==> config.mk <==
export PLATFORM = ihp-sg13g2
export DESIGN_NAME = serializer_10b
export DESIGN_NICKNAME = d
export VERILOG_FILES = /design/src/rtl/serdes_pkg.sv /design/src/rtl/disparity_tracker.sv /design/src/rtl/serializer_10b.sv
export SDC_FILE = /design/constraint.sdc
export NUM_CORES = 1
export LEC_CHECK = 0
export ABC_AREA = 1
export BUFFER_PORTS_ARGS = -buffer_cell sg13g2_buf_2
export CAP_MARGIN = 40
export CORE_MARGIN = 20
export CORE_UTILIZATION = 63
export CTS_CLUSTER_DIAMETER = 30
export CTS_CLUSTER_SIZE = 6
export DETAILED_ROUTE_END_ITERATION = 10
export PLACE_DENSITY_LB_ADDON = 0.15
export SLEW_MARGIN = 30
export SYNTH_ARGS = -nofsm -noshare
export SYNTH_HDL_FRONTEND = slang
export SYNTH_SLANG_ARGS = --single-unit
export TNS_END_PERCENT = 30
==> constraint.sdc <==
create_clock -name clk -period 3.75 [get_ports clk]
set_input_delay 0.5625 -clock clk [delete_from_list [all_inputs] [get_ports clk]]
set_output_delay 0.5625 -clock clk [all_outputs]
set_load 0.02 [all_outputs]
==> src/rtl/serdes_pkg.sv <==
// Shared constants and helpers for the 10b serial link blocks.
package serdes_pkg;

  localparam int SYM_W = 10;
  localparam logic [SYM_W-1:0] K28_5_RDN = 10'h17C;
  localparam logic [SYM_W-1:0] K28_5_RDP = 10'h283;

  typedef enum logic {SYNC, RUN} state_t;

  function automatic logic [3:0] popcount10(input logic [SYM_W-1:0] w);
    logic [3:0] n;
    n = '0;
    for (int i = 0; i < SYM_W; i++) n = n + {3'b000, w[i]};
    return n;
  endfunction

endpackage

==> src/rtl/disparity_tracker.sv <==
// Running-disparity register and illegal-weight flag for 10b symbols.
module disparity_tracker
  import serdes_pkg::*;
(
  input  logic             clk,
  input  logic             rst,
  input  logic             load,
  input  logic             is_data,
  input  logic [SYM_W-1:0] word,
  output logic             rd,
  output logic             disp_err
);

  logic [3:0] ones;

  assign ones = popcount10(word);

  // balanced words leave RD alone; commas are never balanced, so they always flip it
  always_ff @(posedge clk) begin
    if (rst) begin
      rd       <= 1'b0;
      disp_err <= 1'b0;
    end else begin
      disp_err <= load && is_data && ((ones < 4'd4) || (ones > 4'd6));
      if (load) begin
        if (ones > 4'd5)      rd <= 1'b1;
        else if (ones < 4'd5) rd <= 1'b0;
      end
    end
  end

endmodule

==> src/rtl/serializer_10b.sv <==
// 10b symbol serializer: LSB-first shift-out, post-reset comma sync, comma idle fill.
//   state | meaning
//   SYNC  | sending SYNC_WORDS alignment commas, no data accepted
//   RUN   | sending held symbol, or an idle comma when none is held
module serializer_10b
  import serdes_pkg::*;
#(
  parameter int SYNC_WORDS = 4
) (
  input  logic             clk,
  input  logic             rst,
  input  logic [SYM_W-1:0] data_10b_in,
  input  logic             data_valid,
  output logic             data_ready,
  output logic             ser_out,
  output logic             word_start,
  output logic             idle_out,
  output logic             rd_out,
  output logic             disp_err
);

  localparam logic [7:0] SYNC_LAST = 8'(SYNC_WORDS - 1);

  state_t           state, state_next;
  logic [SYM_W-1:0] sr;
  logic [3:0]       bit_cnt;
  logic             hold_valid;
  logic [SYM_W-1:0] hold_data;
  logic [7:0]       sync_cnt;

  logic             load, accept;
  logic [SYM_W-1:0] next_word;
  logic             next_idle, next_is_data;

  assign load       = (bit_cnt == 4'd9);
  assign data_ready = (state == RUN) && !hold_valid;
  assign accept     = data_valid && data_ready;
  assign ser_out    = sr[0];

  always_ff @(posedge clk) begin
    if (rst) state <= SYNC;
    else     state <= state_next;
  end

  always_comb begin
    state_next   = state;
    next_word    = rd_out ? K28_5_RDP : K28_5_RDN;
    next_idle    = 1'b0;
    next_is_data = 1'b0;
    case (state)
      SYNC: if (load && (sync_cnt == SYNC_LAST)) state_next = RUN;
      RUN: begin
        if (hold_valid) begin
          next_word    = hold_data;
          next_is_data = 1'b1;
        end else begin
          next_idle = 1'b1;
        end
      end
      default: state_next = SYNC;
    endcase
  end

  // accept needs an empty hold and a data load needs a full one, so they never collide
  always_ff @(posedge clk) begin
    if (rst) begin
      sr         <= '0;
      bit_cnt    <= 4'd9;
      hold_valid <= 1'b0;
      hold_data  <= '0;
      sync_cnt   <= '0;
      word_start <= 1'b0;
      idle_out   <= 1'b0;
    end else begin
      if (load) begin
        sr         <= next_word;
        bit_cnt    <= 4'd0;
        word_start <= 1'b1;
        idle_out   <= next_idle;
        if (state == SYNC) sync_cnt <= sync_cnt + 8'd1;
        if (next_is_data)  hold_valid <= 1'b0;
      end else begin
        sr         <= {1'b0, sr[SYM_W-1:1]};
        bit_cnt    <= bit_cnt + 4'd1;
        word_start <= 1'b0;
      end
      if (accept) begin
        hold_valid <= 1'b1;
        hold_data  <= data_10b_in;
      end
    end
  end

  disparity_tracker u_disp (
    .clk      (clk),
    .rst      (rst),
    .load     (load),
    .is_data  (next_is_data),
    .word     (next_word),
    .rd       (rd_out),
    .disp_err (disp_err)
  );

endmodule

* After elaboration in Yosys (flattened, before gate mapping)
Cells that the tools add are included.
** Word-level totals
- Flip-flop bits (word level) :: 38
- Input bits :: 13
- Word-level logic and storage cells :: 63
** Cells by class
- Add/sub/neg operators :: 11
- Magnitude comparators :: 4
- Eq/ne operators :: 2
- Multiplexer cells :: 17
- Bitwise gates (word level) :: 2
- Reduce and logical (&&, ||, !) cells :: 15
** Operators with widths (number)
- 4-bit by 1-bit adder with 4-bit output :: 8
- 10-bit two-way mux :: 3
- 1-bit two-way mux :: 12
- 9-bit two-way mux :: 1
- 8-bit by 1-bit adder with 8-bit output, second input constant :: 1
- 8-bit by 2-bit == test with 1-bit output, second input constant :: 1
- 4-bit by 3-bit > comparator with 1-bit output, second input constant :: 2
- 4-bit by 3-bit < comparator with 1-bit output, second input constant :: 2
- 2-bit AND reduction :: 3
- 2-bit nonzero test :: 3
- 1-bit logical AND :: 5
- 4-bit by 1-bit adder with 4-bit output, second input constant :: 1
- 4-bit == test, second input constant :: 1
- 4-bit two-way mux :: 1
- 2-bit OR reduction :: 2
- 1-bit by 1-bit adder with 2-bit output :: 1
- 1-bit inverter :: 2
- 1-bit zero test :: 1
- 1-bit logical OR :: 1

* Logic depth before layout (Yosys ltp)
Gate-level depths: netlist (run 1).
- Word-level depth :: 15
- Gate-level depth with buffers :: 24
- Depth with buffers taken out :: 24

* Hierarchy
A second synthesis (run 1) with hierarchy kept.
** Unflattened totals
- Cell total of the unflattened synthesis :: 256
- Area total of the unflattened synthesis :: 3725.0 um2
** Modules (own cells, without submodules)
- serializer_10b :: times used 1, cells each 186, area an instance 3030.0 um2
- disparity_tracker :: times used 1, cells each 70, area an instance 694.9 um2

* Worst setup path after synthesis (run 1)
Ideal clock, no wire load.
- Path type :: register to register
- Start point :: register state
- End point :: register u_disp.rd
- Data arrival time :: 1762 ps
- Data required time :: 3629 ps
- Slack :: 1867 ps
- Cell stages (with the launch flop) :: 19
- Cells stage by stage :: dfrbpq_1 -> nand2_2 -> nand2_2 -> nand2_1 -> nand2_2 -> nand3_1 -> nand3_1 -> nand3_1 -> nand3_1 -> nand3_1 -> a21oi_1 -> xnor2_1 -> nor2b_2 -> nor2b_2 -> xnor2_1 -> nand2_2 -> nand2_1 -> nand2_1 -> nor2b_1
** On the way
- Cells in the longest elaborated chain, start to end :: 13
- Elaborated cells between the ends (all ways) :: 15
- Classes of those cells :: add/sub: 9; order compare: 2; mux: 2; reduce/logical: 2
** RTL lines
- from (decl) :: line serializer_10b.sv:24 : state_t state, state_next;
- from (signal assigned) :: line serializer_10b.sv:42 : else state <= state_next;
- 10-bit two-way mux (*) :: line serializer_10b.sv:50 : case (state)
- 1-bit by 1-bit adder with 2-bit output :: line serdes_pkg.sv:13 : for (int i = 0; i < SYM_W; i++) n = n + {3'b000, w[i]};
- 4-bit by 1-bit adder with 4-bit output (7 in a row) :: line serdes_pkg.sv:13
- 4-bit by 1-bit adder with 4-bit output (*) :: line serdes_pkg.sv:13
- 4-bit by 3-bit < comparator with 1-bit output / 4-bit by 3-bit > comparator with 1-bit output (equally long branches) :: line disparity_tracker.sv:27, disparity_tracker.sv:26
- 2-bit nonzero test (no line)
- 2-bit AND reduction (no line)
- to (signal assigned) :: line disparity_tracker.sv:21 : rd <= 1'b0;
- to (signal assigned) :: line disparity_tracker.sv:26 : if (ones > 4'd5) rd <= 1'b1;
- to (signal assigned) :: line disparity_tracker.sv:27 : else if (ones < 4'd5) rd <= 1'b0;
- to (decl) :: line disparity_tracker.sv:10 : output logic rd,
Mark *: on every way between the ends. The rest lies on a longest branch, timed or not.
A chain may end at the register's enable or synchronous reset.

* Worst setup path after layout (run 1)
Ends and elaborated chain as after synthesis.

==> impl_metrics.py, run 1 <==
metrics = {
    "logic_synthesis": {
        "avgSynthCellArea_um2": 14.6,
        "synth_compound_area_share_pct": 12.8,
        "synth_comb_area_leader": "simple AND/OR/NAND/NOR gates",
        "yosys-top-cells-count": "39 x inv_1, 38 x dfrbpq_1, 36 x nand2_1",
        "ys_seq_area_share_pct": 52.8,
        "synthMuxAreaShare_pct": 0,
        "synth_top_area_share_pct": 52.8,
        "yosysMostFrequentCell": "inv_1",
        "synth-simple-area-share_pct": 24.6,
        "netlist_instances": 241,
        "synth_cell_types": 20,
        "synth_area_leader_cell": "dfrbpq_1",
        "yosysWarnings": 1,
        "synth_area_um2": 3530,
        "synth_xor_area_share_pct": 2.88,
        "yosys-top-cells-area": "dfrbpq_1 53%, o21ai_1 8.0%, nand2_1 7.4%",
        "ys.flop_type": "dfrbpq_1",
        "yosys_register_bits": 38,
    },
    "final_layout": {
        "seq_area_um2": 1860,
        "area_growth_syn_to_layout_pct": 16.5,
        "antenna_cells": 0,
        "fillers": 231,
        "layout-drive-gt1-share_pct": 12.0,
        "nNetsFinal": 321,
        "final_cells": 308,
        "multi_input_area_um2": 1420,
    },
    "critical_path": {
        "worstSetupPathType": "flip-flop to flip-flop",
        "crit_path_start_kind": "flip-flop",
        "critPathBufInv": 1,
        "cpPeakStageDelay_ns": 0.22,
        "reg2regPathDepth": 21,
        "cpMostUsedCell": "nand3_1",
        "crit_path_end_kind": "flip-flop",
        "crit_arrival_ns": 2.36,
        "crit_fanout": 8,
        "critical_path_required_ns": 3.86,
        "timing.rr.start": "state",
        "crit_family": "simple AND/OR/NAND/NOR gates",
        "slowest_stage": "dfrbpq_1",
        "path_cells": "nand2_2 > buf_1 > nand2_2 > nand2_1 > nand2_2 > nand2_1 > nand2_1 > nand3_1 > nand3_1 > nand3_1 > nand3_1 > nand3_1 > nand3_1 > a21oi_2 > nor2b_2 > nor2b_2 > nand2_1 > a21oi_1 > nand3_1 > nand2_1 > nor2b_1",
        "reg2reg_slack_ns": 1.49,
        "rr_endpoint": "u_disp.rd",
    },
    "place": {
        "port_buffers": 18,
        "routabilityCongestion": 0.492,
        "hpwlAfterDp_um": 4100,
        "post-place-cells": 297,
    },
    "cts": {
        "h-tree-depth": 3,
        "cts.path.max_buffers": 2,
        "cts.sinks": 38,
        "cts-hold-fix-buffers": 0,
        "cts_setup_buffers": 0,
        "cts_buffers": 9,
        "cts_root_buf": "buf_4",
        "clkLatencyLatePin_ns": 0.22,
        "clk_pin_slew_ns": 0.04,
        "cts_resized": 0,
        "cts_tree": "done",
    },
    "sta": {
        "rsz0062_at_grt": "false",
        "finalMaxSlewViolations": 0,
        "tns_ns": 0,
        "tightestPinTransition_ns": 0.319,
        "slew_headroom_pct": 87.3,
        "hold_viol": 0,
        "maxClockFrequency_ghz": 0.443,
        "fin_skew_ns": 0.00318,
        "drv_fanout": 0,
        "setup_viol": 0,
        "period_needed_ns": 2.26,
        "fin_crit_sh_pct": 60.2,
    },
    "run_status": {
        "status": "finished clean",
    },
    "routing": {
        "avgViaCountPerCell": 4.99,
        "ant_nets": 0,
        "drt-metal2-wl_um": 2770,
        "drc_errors": 0,
        "vias": 1538,
        "route.metal3.wl_um": 2210,
        "wl_um": 5050,
        "drt_iter0_markers": 76,
        "firstDrtPassIters": 4,
        "wl_per_cell_um": 16.4,
        "wl_metal4_um": 76,
    },
    "power_and_ir_drop": {
        "power_density_nw_per_um2": 299,
        "p_leak_uw": 0.0971,
        "ir_drop_mv": 2.52,
    },
    "min_path": {
        "worstHoldStart": "sr[7]",
        "min_delay_path_depth": 2,
        "min_to": "sr[6]",
        "hp-class": "flip-flop to flip-flop",
    },
    "floorplanning": {
        "nWellTaps": 0,
        "coreArea_um2": 5340,
        "die_area_um2": 13200,
        "io_pins": 19,
        "initial_core_util_pct": 66.0,
        "die_y_um": 115,
        "num_rows": 19,
        "die_w_um": 115,
    },
    "global_routing": {
        "grt_max_degree": 9,
        "grt_pass1_wl_um": 8710,
        "gr-total-overflow": 0,
        "antenna_found_initial": 0,
        "grt_pass1_vias": 1504,
        "grt_use_total_pct": 6.09,
    },
    "run": {
        "maxCapViolCount": 0,
    },
}
==> kinds of logic (layout without fill, tap and decap cells) <==
kind of cell    Yosys count  after routing
simple gates            103            103
compound gates           49             49
buf+inv                  43             73
flops                    38             38
xor+xnor                  7              7
other cells               1             38
==> power breakdown <==
group,internal (µW),switching [µW]
Sequential,592,10.4
Clock,89.3,84.2
Combinational,193,260
Total,874,354
==> layer usage <==
metal | part of all wire [%] | vias to the layer above | track usage (%)
Metal5 | 0 | - | 0
Metal4 | 1.5 | 0 | 0
Metal3 | 44 | 20 | 9.50
Metal2 | 55 | 618 | 15.6
Metal1 | - | 900 | -
==> worst max path at each step <==
stage                     startpoint   endpoint  slack, ns  depth (start not counted)
after global routing           state  u_disp.rd       1.22                         23
after floorplan                state  u_disp.rd       1.87                         18
after detailed placement       state  u_disp.rd       1.55                         20
after global placement         state  u_disp.rd       1.66                         20
after CTS                      state  u_disp.rd       1.54                         20
final                          state  u_disp.rd       1.49                         21
==> sequential cells by signal, summed over array words and instances (netlist names) <==
register,flops
sr,10
u_disp.disp_err,1
state,1
hold_data,10
bit_cnt,4
idle_out,1
sync_cnt,8
word_start,1
hold_valid,1
u_disp.rd,1
==> cell type report <==
class	instances	share of cell area [%]
clock buffers	9	3.18
clock inverters	2	0.265
inverters	39	5.17
multi-input cells	159	34.5
flip-flops and latches	38	45.3
tie cells	38	6.71
repair buffers	23	4.86
==> stage by stage <==
step | utilization [%] | power [µW] | setup slack, ns | area [µm²] | hold WS, ns
6_report | 76.9 | 1230 | 1.49 | 4110 | 0.276
5_1_grt | 76.9 | 1310 | 1.22 | 4110 | 0.285
4_1_cts | 76.9 | 1230 | 1.54 | 4110 | 0.278
3_5_place_dp | 74.3 | 1060 | 1.55 | 3970 | 0.267
3_3_place_gp | 74.3 | 1050 | 1.66 | 3970 | 0.262
2_1_floorplan | - | 990 | 1.87 | 3800 | 0.258
==> tightest hold or removal path, delay by kind of cell, from the launching register on <==
kind | cells | cell delay (ns)
compound gates | 1 | 0.04
simple gates | 1 | 0.04
flops | 1 | 0.17
==> placed cells by master, fill, tap and decap left out <==
cell / instances
nor2b_2: 2
nand3_1: 17
nand2b_2: 1
a21oi_1: 17
buf_2: 18
nor2_1: 19
nand2_2: 5
buf_1: 5
nor3_1: 10
nand2_1: 36
dfrbpq_1: 38
and2_1: 2
nand4_1: 2
a21oi_2: 1
nand2b_1: 2
nor2b_1: 6
buf_4: 9
tiehi: 38
inv_1: 41
xnor2_1: 7
o21ai_1: 31
nor3_2: 1
Power figures use the tool's default switching activity.
==> run 2: changes to the inputs <==
--- a/config.mk
+++ b/config.mk
@@ -9,7 +9,7 @@
 export BUFFER_PORTS_ARGS = -buffer_cell sg13g2_buf_2
 export CAP_MARGIN = 40
 export CORE_MARGIN = 20
-export CORE_UTILIZATION = 63
+export CORE_UTILIZATION = 53
 export CTS_CLUSTER_DIAMETER = 30
 export CTS_CLUSTER_SIZE = 6
 export DETAILED_ROUTE_END_ITERATION = 10
==> constraint.sdc (replaced) <==
create_clock -name clk -period 1.85 [get_ports clk]
set_input_delay 0.2775 -clock clk [delete_from_list [all_inputs] [get_ports clk]]
set_output_delay 0.2775 -clock clk [all_outputs]
set_load 0.02 [all_outputs]
==> run 2 against run 1 <==
Clock skew is 0.00075 ns higher. The flow now finishes with violations (setup timing). Sequential share of layout area decreased by 4.3 points. Register-to-register slack got worse by 1.7 ns. Maximum frequency is 7.8% higher. Critical path depth down 1.
==> impl_metrics.py, run 2 (same netlist as run 1, synthesis figures left out) <==
metrics = {
    "run_status": {
        "status": "complete, but fails checks",
        "violations": "setup timing",
    },
    "routing": {
        "wl_um": 5890,
        "drc_errors": 0,
        "ant_nets": 0,
        "firstDrtPassIters": 4,
        "vias": 1766,
        "wl_per_cell_um": 16.3,
        "drt_iter0_markers": 78,
        "avgViaCountPerCell": 4.88,
    },
    "floorplanning": {
        "io_pins": 19,
        "nWellTaps": 0,
        "initial_core_util_pct": 57.5,
        "die_y_um": 122,
        "num_rows": 20,
        "die_area_um2": 14800,
        "die_w_um": 122,
        "coreArea_um2": 6130,
    },
    "final_layout": {
        "layout-drive-gt1-share_pct": 15.2,
        "area_growth_syn_to_layout_pct": 29.0,
        "fillers": 286,
        "antenna_cells": 0,
        "nNetsFinal": 370,
        "most-common-layout-cells": "51 x buf_1, 40 x inv_1, 38 x tiehi",
        "seq_area_um2": 1870,
        "stdcell_area_um2": 4550,
        "multi_input_area_um2": 1440,
        "final_common_cell": "buf_1",
        "reg_top3": "hold_data: 10 flops, sr: 10 flops, sync_cnt: 8 flops",
    },
    "critical_path": {
        "path_cells": "nand3_1 > nand3_1 > buf_4 > nand2_2 > nand2_2 > nand3_1 > nand2_1 > nand2b_2 > nand3_1 > nand3_1 > buf_1 > a21oi_2 > xnor2_1 > nor2b_2 > nor2b_2 > xnor2_1 > nand2_2 > nand2_1 > nand2_1 > nor2b_1",
        "cpPeakStageDelay_ns": 0.20,
        "crit_arrival_ns": 2.19,
        "reg2regPathDepth": 20,
        "crit_fanout": 4,
        "crit_path_start_kind": "flip-flop",
        "worstSetupPathType": "flip-flop to flip-flop",
        "crit_path_end_kind": "flip-flop",
        "cpMostUsedCell": "nand3_1",
        "critical_path_required_ns": 1.95,
        "slowest_stage": "dfrbpq_2",
    },
    "global_routing": {
        "antenna_found_initial": 0,
        "gr-total-overflow": 0,
        "grt_use_total_pct": 6.09,
        "grt_max_degree": 9,
        "grt_pass1_vias": 1790,
        "grt_pass1_wl_um": 9900,
    },
    "sta": {
        "finalMaxSlewViolations": 0,
        "drv_fanout": 0,
        "period_needed_ns": 2.09,
        "fin_crit_sh_pct": 113,
        "fin_ws_ns": -0.243,
        "maxClockFrequency_ghz": 0.478,
        "slew_headroom_pct": 89.2,
        "fin_skew_ns": 0.00392,
        "setup_viol": 3,
        "rsz0062_at_grt": "true",
        "tightestPinTransition_ns": 0.272,
        "hold_viol": 0,
    },
    "power_and_ir_drop": {
        "power_density_nw_per_um2": 616,
        "p_leak_uw": 0.123,
        "ir_drop_mv": 3.92,
    },
    "min_path": {
        "min_delay_path_depth": 3,
        "hp-class": "input pin to flip-flop",
    },
    "cts": {
        "cts-hold-fix-buffers": 0,
        "h-tree-depth": 3,
        "clk_pin_slew_ns": 0.04,
        "clkLatencyLatePin_ns": 0.22,
        "cts_root_buf": "buf_4",
        "cts.sinks": 38,
        "cts_tree": "done",
        "cts_buffers": 9,
        "cts.path.max_buffers": 2,
    },
    "place": {
        "place_area_um2": 4150,
        "dp_worst_setup_slack_ns": -0.138,
        "routabilityCongestion": 0.491,
        "port_buffers": 18,
        "hpwlAfterDp_um": 4220,
    },
    "run": {
        "maxCapViolCount": 0,
    },
}
==> run 2: cell types whose count changed in the layout (fill, tap and decap cells not counted), sizes merged <==
cell / change
buf: +54
==> run 2: what timing repair did <==
action                     CTS  global route
setup buffers               24             3
pin swaps                    9             2
setup endpoints to repair    2             3
gates resized for setup      2             9
==> run 2: layer usage <==
| metal | wire length (µm) | GRT usage [%] | part of all wire, % | vias up |
|---|---|---|---|---|
| Metal5 | 0 | 0 | 0 | - |
| Metal4 | 276 | 0.555 | 4.7 | 0 |
| Metal3 | 2490 | 9.29 | 42 | 50 |
| Metal2 | 3130 | 15.3 | 53 | 717 |
| Metal1 | - | - | - | 999 |
==> run 2: final timing paths <==
check,startpoint,endpoint,slack (ns)
max,state,u_disp.rd,-0.24
min,data_10b_in[8],hold_data[8],0.26
max reg2reg,state,u_disp.rd,-0.24
min reg2reg,sr[3],sr[2],0.28
==> run 2: cell type report <==
cell class,count,share of cell area [%]
clock buffers,14,3.67
clock inverters,2,0.239
inverters,39,4.70
multi-input cells,159,31.7
flip-flops and latches,38,41.0
tie cells,38,6.06
repair buffers,72,12.6
==> run 2: where the power goes <==
group | internal (µW) | switching [µW]
clock network | 212 | 184
logic | 557 | 632
registers | 1200 | 20.3
==> run 2: critical path: cells and delay by family, from the launching register on <==
kind,cells,cell delay [ns]
flops,1,0.20
compound gates,1,0.07
simple gates,15,1.26
buf+inv,2,0.22
xor+xnor,2,0.23
==> run 2: through the flow <==
| step | power (µW) | std cells | TNS [ns] | utilization [%] | hold WS, ns |
|---|---|---|---|---|---|
| after floorplan | 2020 | 278 | 0 | - | 0.258 |
| after global placement | 2250 | 320 | -0.0600 | 67.8 | 0.263 |
| after detailed placement | 2280 | 320 | -0.243 | 67.8 | 0.271 |
| after CTS | 2760 | 360 | -0.196 | 73.6 | 0.251 |
| after global routing | 3000 | 362 | -1.14 | 74.2 | 0.251 |
| final | 2810 | 362 | -0.632 | 74.2 | 0.257 |
==> run 3: changes to the inputs <==
--- a/config.mk
+++ b/config.mk
@@ -6,13 +6,13 @@
 export NUM_CORES = 1
 export LEC_CHECK = 0
 export ABC_AREA = 1
-export BUFFER_PORTS_ARGS = -buffer_cell sg13g2_buf_2
 export CAP_MARGIN = 40
 export CORE_MARGIN = 20
-export CORE_UTILIZATION = 53
+export CORE_UTILIZATION = 55
 export CTS_CLUSTER_DIAMETER = 30
 export CTS_CLUSTER_SIZE = 6
 export DETAILED_ROUTE_END_ITERATION = 10
+export DONT_BUFFER_PORTS = 1
 export PLACE_DENSITY_LB_ADDON = 0.15
 export SLEW_MARGIN = 30
 export SYNTH_ARGS = -nofsm -noshare
==> run 3 against run 2 <==
The flow still finishes with violations (setup timing). First-iteration DRC count decreased by 49%. Cell area decreased by 7.0%. Critical path depth unchanged. Combinational power about the same. Clock power decreased by 2%. Sequential cell count unchanged. Utilization decreased by 3.9 points. Largest cell class unchanged. Largest power group unchanged.
==> impl_metrics.py, run 3 (same netlist as run 1, synthesis figures left out) <==
metrics = {
    "place": {
        "port_buffers": 0,
        "hpwlAfterDp_um": 4080,
        "post-place-cells": 301,
        "dp_worst_setup_slack_ns": -0.129,
        "routabilityCongestion": 0.486,
    },
    "cts": {
        "cts_buffers": 9,
        "clkLatencyLatePin_ns": 0.22,
        "cts_root_buf": "buf_4",
        "cts.path.max_buffers": 2,
        "cts_tree": "done",
        "h-tree-depth": 3,
        "cts.sinks": 38,
        "clk_pin_slew_ns": 0.04,
    },
    "min_path": {
        "hp-class": "input pin to flip-flop",
    },
    "final_layout": {
        "antenna_cells": 0,
        "most-common-layout-cells": "41 x inv_1, 38 x tiehi, 37 x buf_1",
        "final_cells": 323,
        "final_common_cell": "inv_1",
        "fillers": 306,
        "post-route-util_pct": 70.3,
        "layout-drive-gt1-share_pct": 9.60,
        "seq_area_um2": 1870,
        "nNetsFinal": 332,
        "multi_input_area_um2": 1460,
        "reg_top3": "hold_data: 10 flops, sr: 10 flops, sync_cnt: 8 flops",
        "area_growth_syn_to_layout_pct": 20.0,
    },
    "routing": {
        "firstDrtPassIters": 4,
        "wl_um": 5410,
        "avgViaCountPerCell": 4.92,
        "vias": 1588,
        "drc_errors": 0,
        "wl_per_cell_um": 16.7,
        "drt_iter0_markers": 40,
        "ant_nets": 0,
    },
    "sta": {
        "period_needed_ns": 2.08,
        "hold_viol": 0,
        "finalMaxSlewViolations": 0,
        "setup_viol": 2,
        "slew_headroom_pct": 88.1,
        "fin_skew_ns": 0.00636,
        "rsz0062_at_grt": "true",
        "fin_ws_ns": -0.226,
        "tightestPinTransition_ns": 0.299,
        "holdWs_ns": 0.102,
        "fin_crit_sh_pct": 112,
        "maxClockFrequency_ghz": 0.482,
        "drv_fanout": 0,
    },
    "power_and_ir_drop": {
        "power_density_nw_per_um2": 655,
        "ir_drop_mv": 10.4,
        "total_power_uw": 2780,
        "p_leak_uw": 0.127,
    },
    "critical_path": {
        "crit_path_end_kind": "flip-flop",
        "critical_path_required_ns": 1.95,
        "worstSetupPathType": "flip-flop to flip-flop",
        "crit_fanout": 4,
        "crit_path_start_kind": "flip-flop",
        "crit_arrival_ns": 2.18,
    },
    "floorplanning": {
        "nWellTaps": 0,
        "num_rows": 20,
        "die_w_um": 120,
        "coreArea_um2": 6020,
        "initial_core_util_pct": 58.6,
        "io_pins": 19,
        "die_y_um": 120,
        "die_area_um2": 14400,
    },
    "global_routing": {
        "grt_use_total_pct": 5.69,
        "grt_max_degree": 12,
        "grt_pass1_vias": 1587,
        "grt_pass1_wl_um": 8940,
        "gr-total-overflow": 0,
        "antenna_found_initial": 0,
    },
    "run_status": {
        "status": "complete, but fails checks",
        "violations": "setup timing",
    },
    "run": {
        "maxCapViolCount": 0,
    },
}
==> run 3: metrics by stage <==
| step | instance area, µm² | setup TNS [ns] |
|---|---|---|
| detailed placement | 3990 | -0.238 |
| CTS | 4180 | -0.206 |
| global route | 4230 | -0.722 |
| floorplan | 3820 | 0 |
| global placement | 3990 | -0.0116 |
| finish | 4230 | -0.408 |
==> run 3: report_power, final <==
| part | switching, µW | internal, µW | total [µW] |
|---|---|---|---|
| clock network | 183 | 205 | 389 |
| registers | 23.7 | 1200 | 1220 |
| logic | 657 | 506 | 1160 |
==> run 3: worst max-delay path: stages, from the launching register on <==
cell and delay [ns]:
dfrbpq_2 0.21, nand2_2 0.09, nand2_2 0.07, nand3_1 0.16, nand2_2 0.07, nand2_1 0.06, nand3_1 0.07, nand2_1 0.07
nand2b_2 0.05, nand2_1 0.06, nand2_2 0.04, nand3_1 0.13, buf_1 0.11, a21oi_2 0.07, xnor2_1 0.10, buf_1 0.10
xnor2_1 0.16, buf_1 0.12, nand3_1 0.09, nand2_1 0.06, a21oi_2 0.05
==> run 3: final cells by class <==
type / instances / share of cell area [%]
multi-input combinational: 159 / 34.4
timing repair buffer: 34 / 6.00
clock inverter: 2 / 0.257
sequential: 38 / 44.0
tie: 38 / 6.51
clock buffer: 13 / 3.77
inverter: 39 / 5.01
==> run 3: worst paths after layout <==
kind              start  cells past startpoint              end  slack, ns
hold / removal      rst                      1       hold_valid       0.10
hold reg to reg   sr[8]                      2            sr[7]       0.28
setup / recovery  state                     20  u_disp.disp_err      -0.23
setup reg to reg  state                     20  u_disp.disp_err      -0.23
==> run 3: repair_timing <==
item / CTS / global route
gates resized for setup: 0 / 6
endpoints found under the setup margin: 2 / 3
hold endpoints to repair: 0 / 0
pin swaps: 5 / 11
setup buffers: 3 / 4
hold buffers: 0 / 0
==> run 3: routing by layer <==
metal	wire length [µm]	GRT usage, %	up-vias
Metal1	-	-	924
Metal2	2960	14.7	644
Metal3	2370	8.85	20
Metal4	81	0	0
Metal5	0	0	-
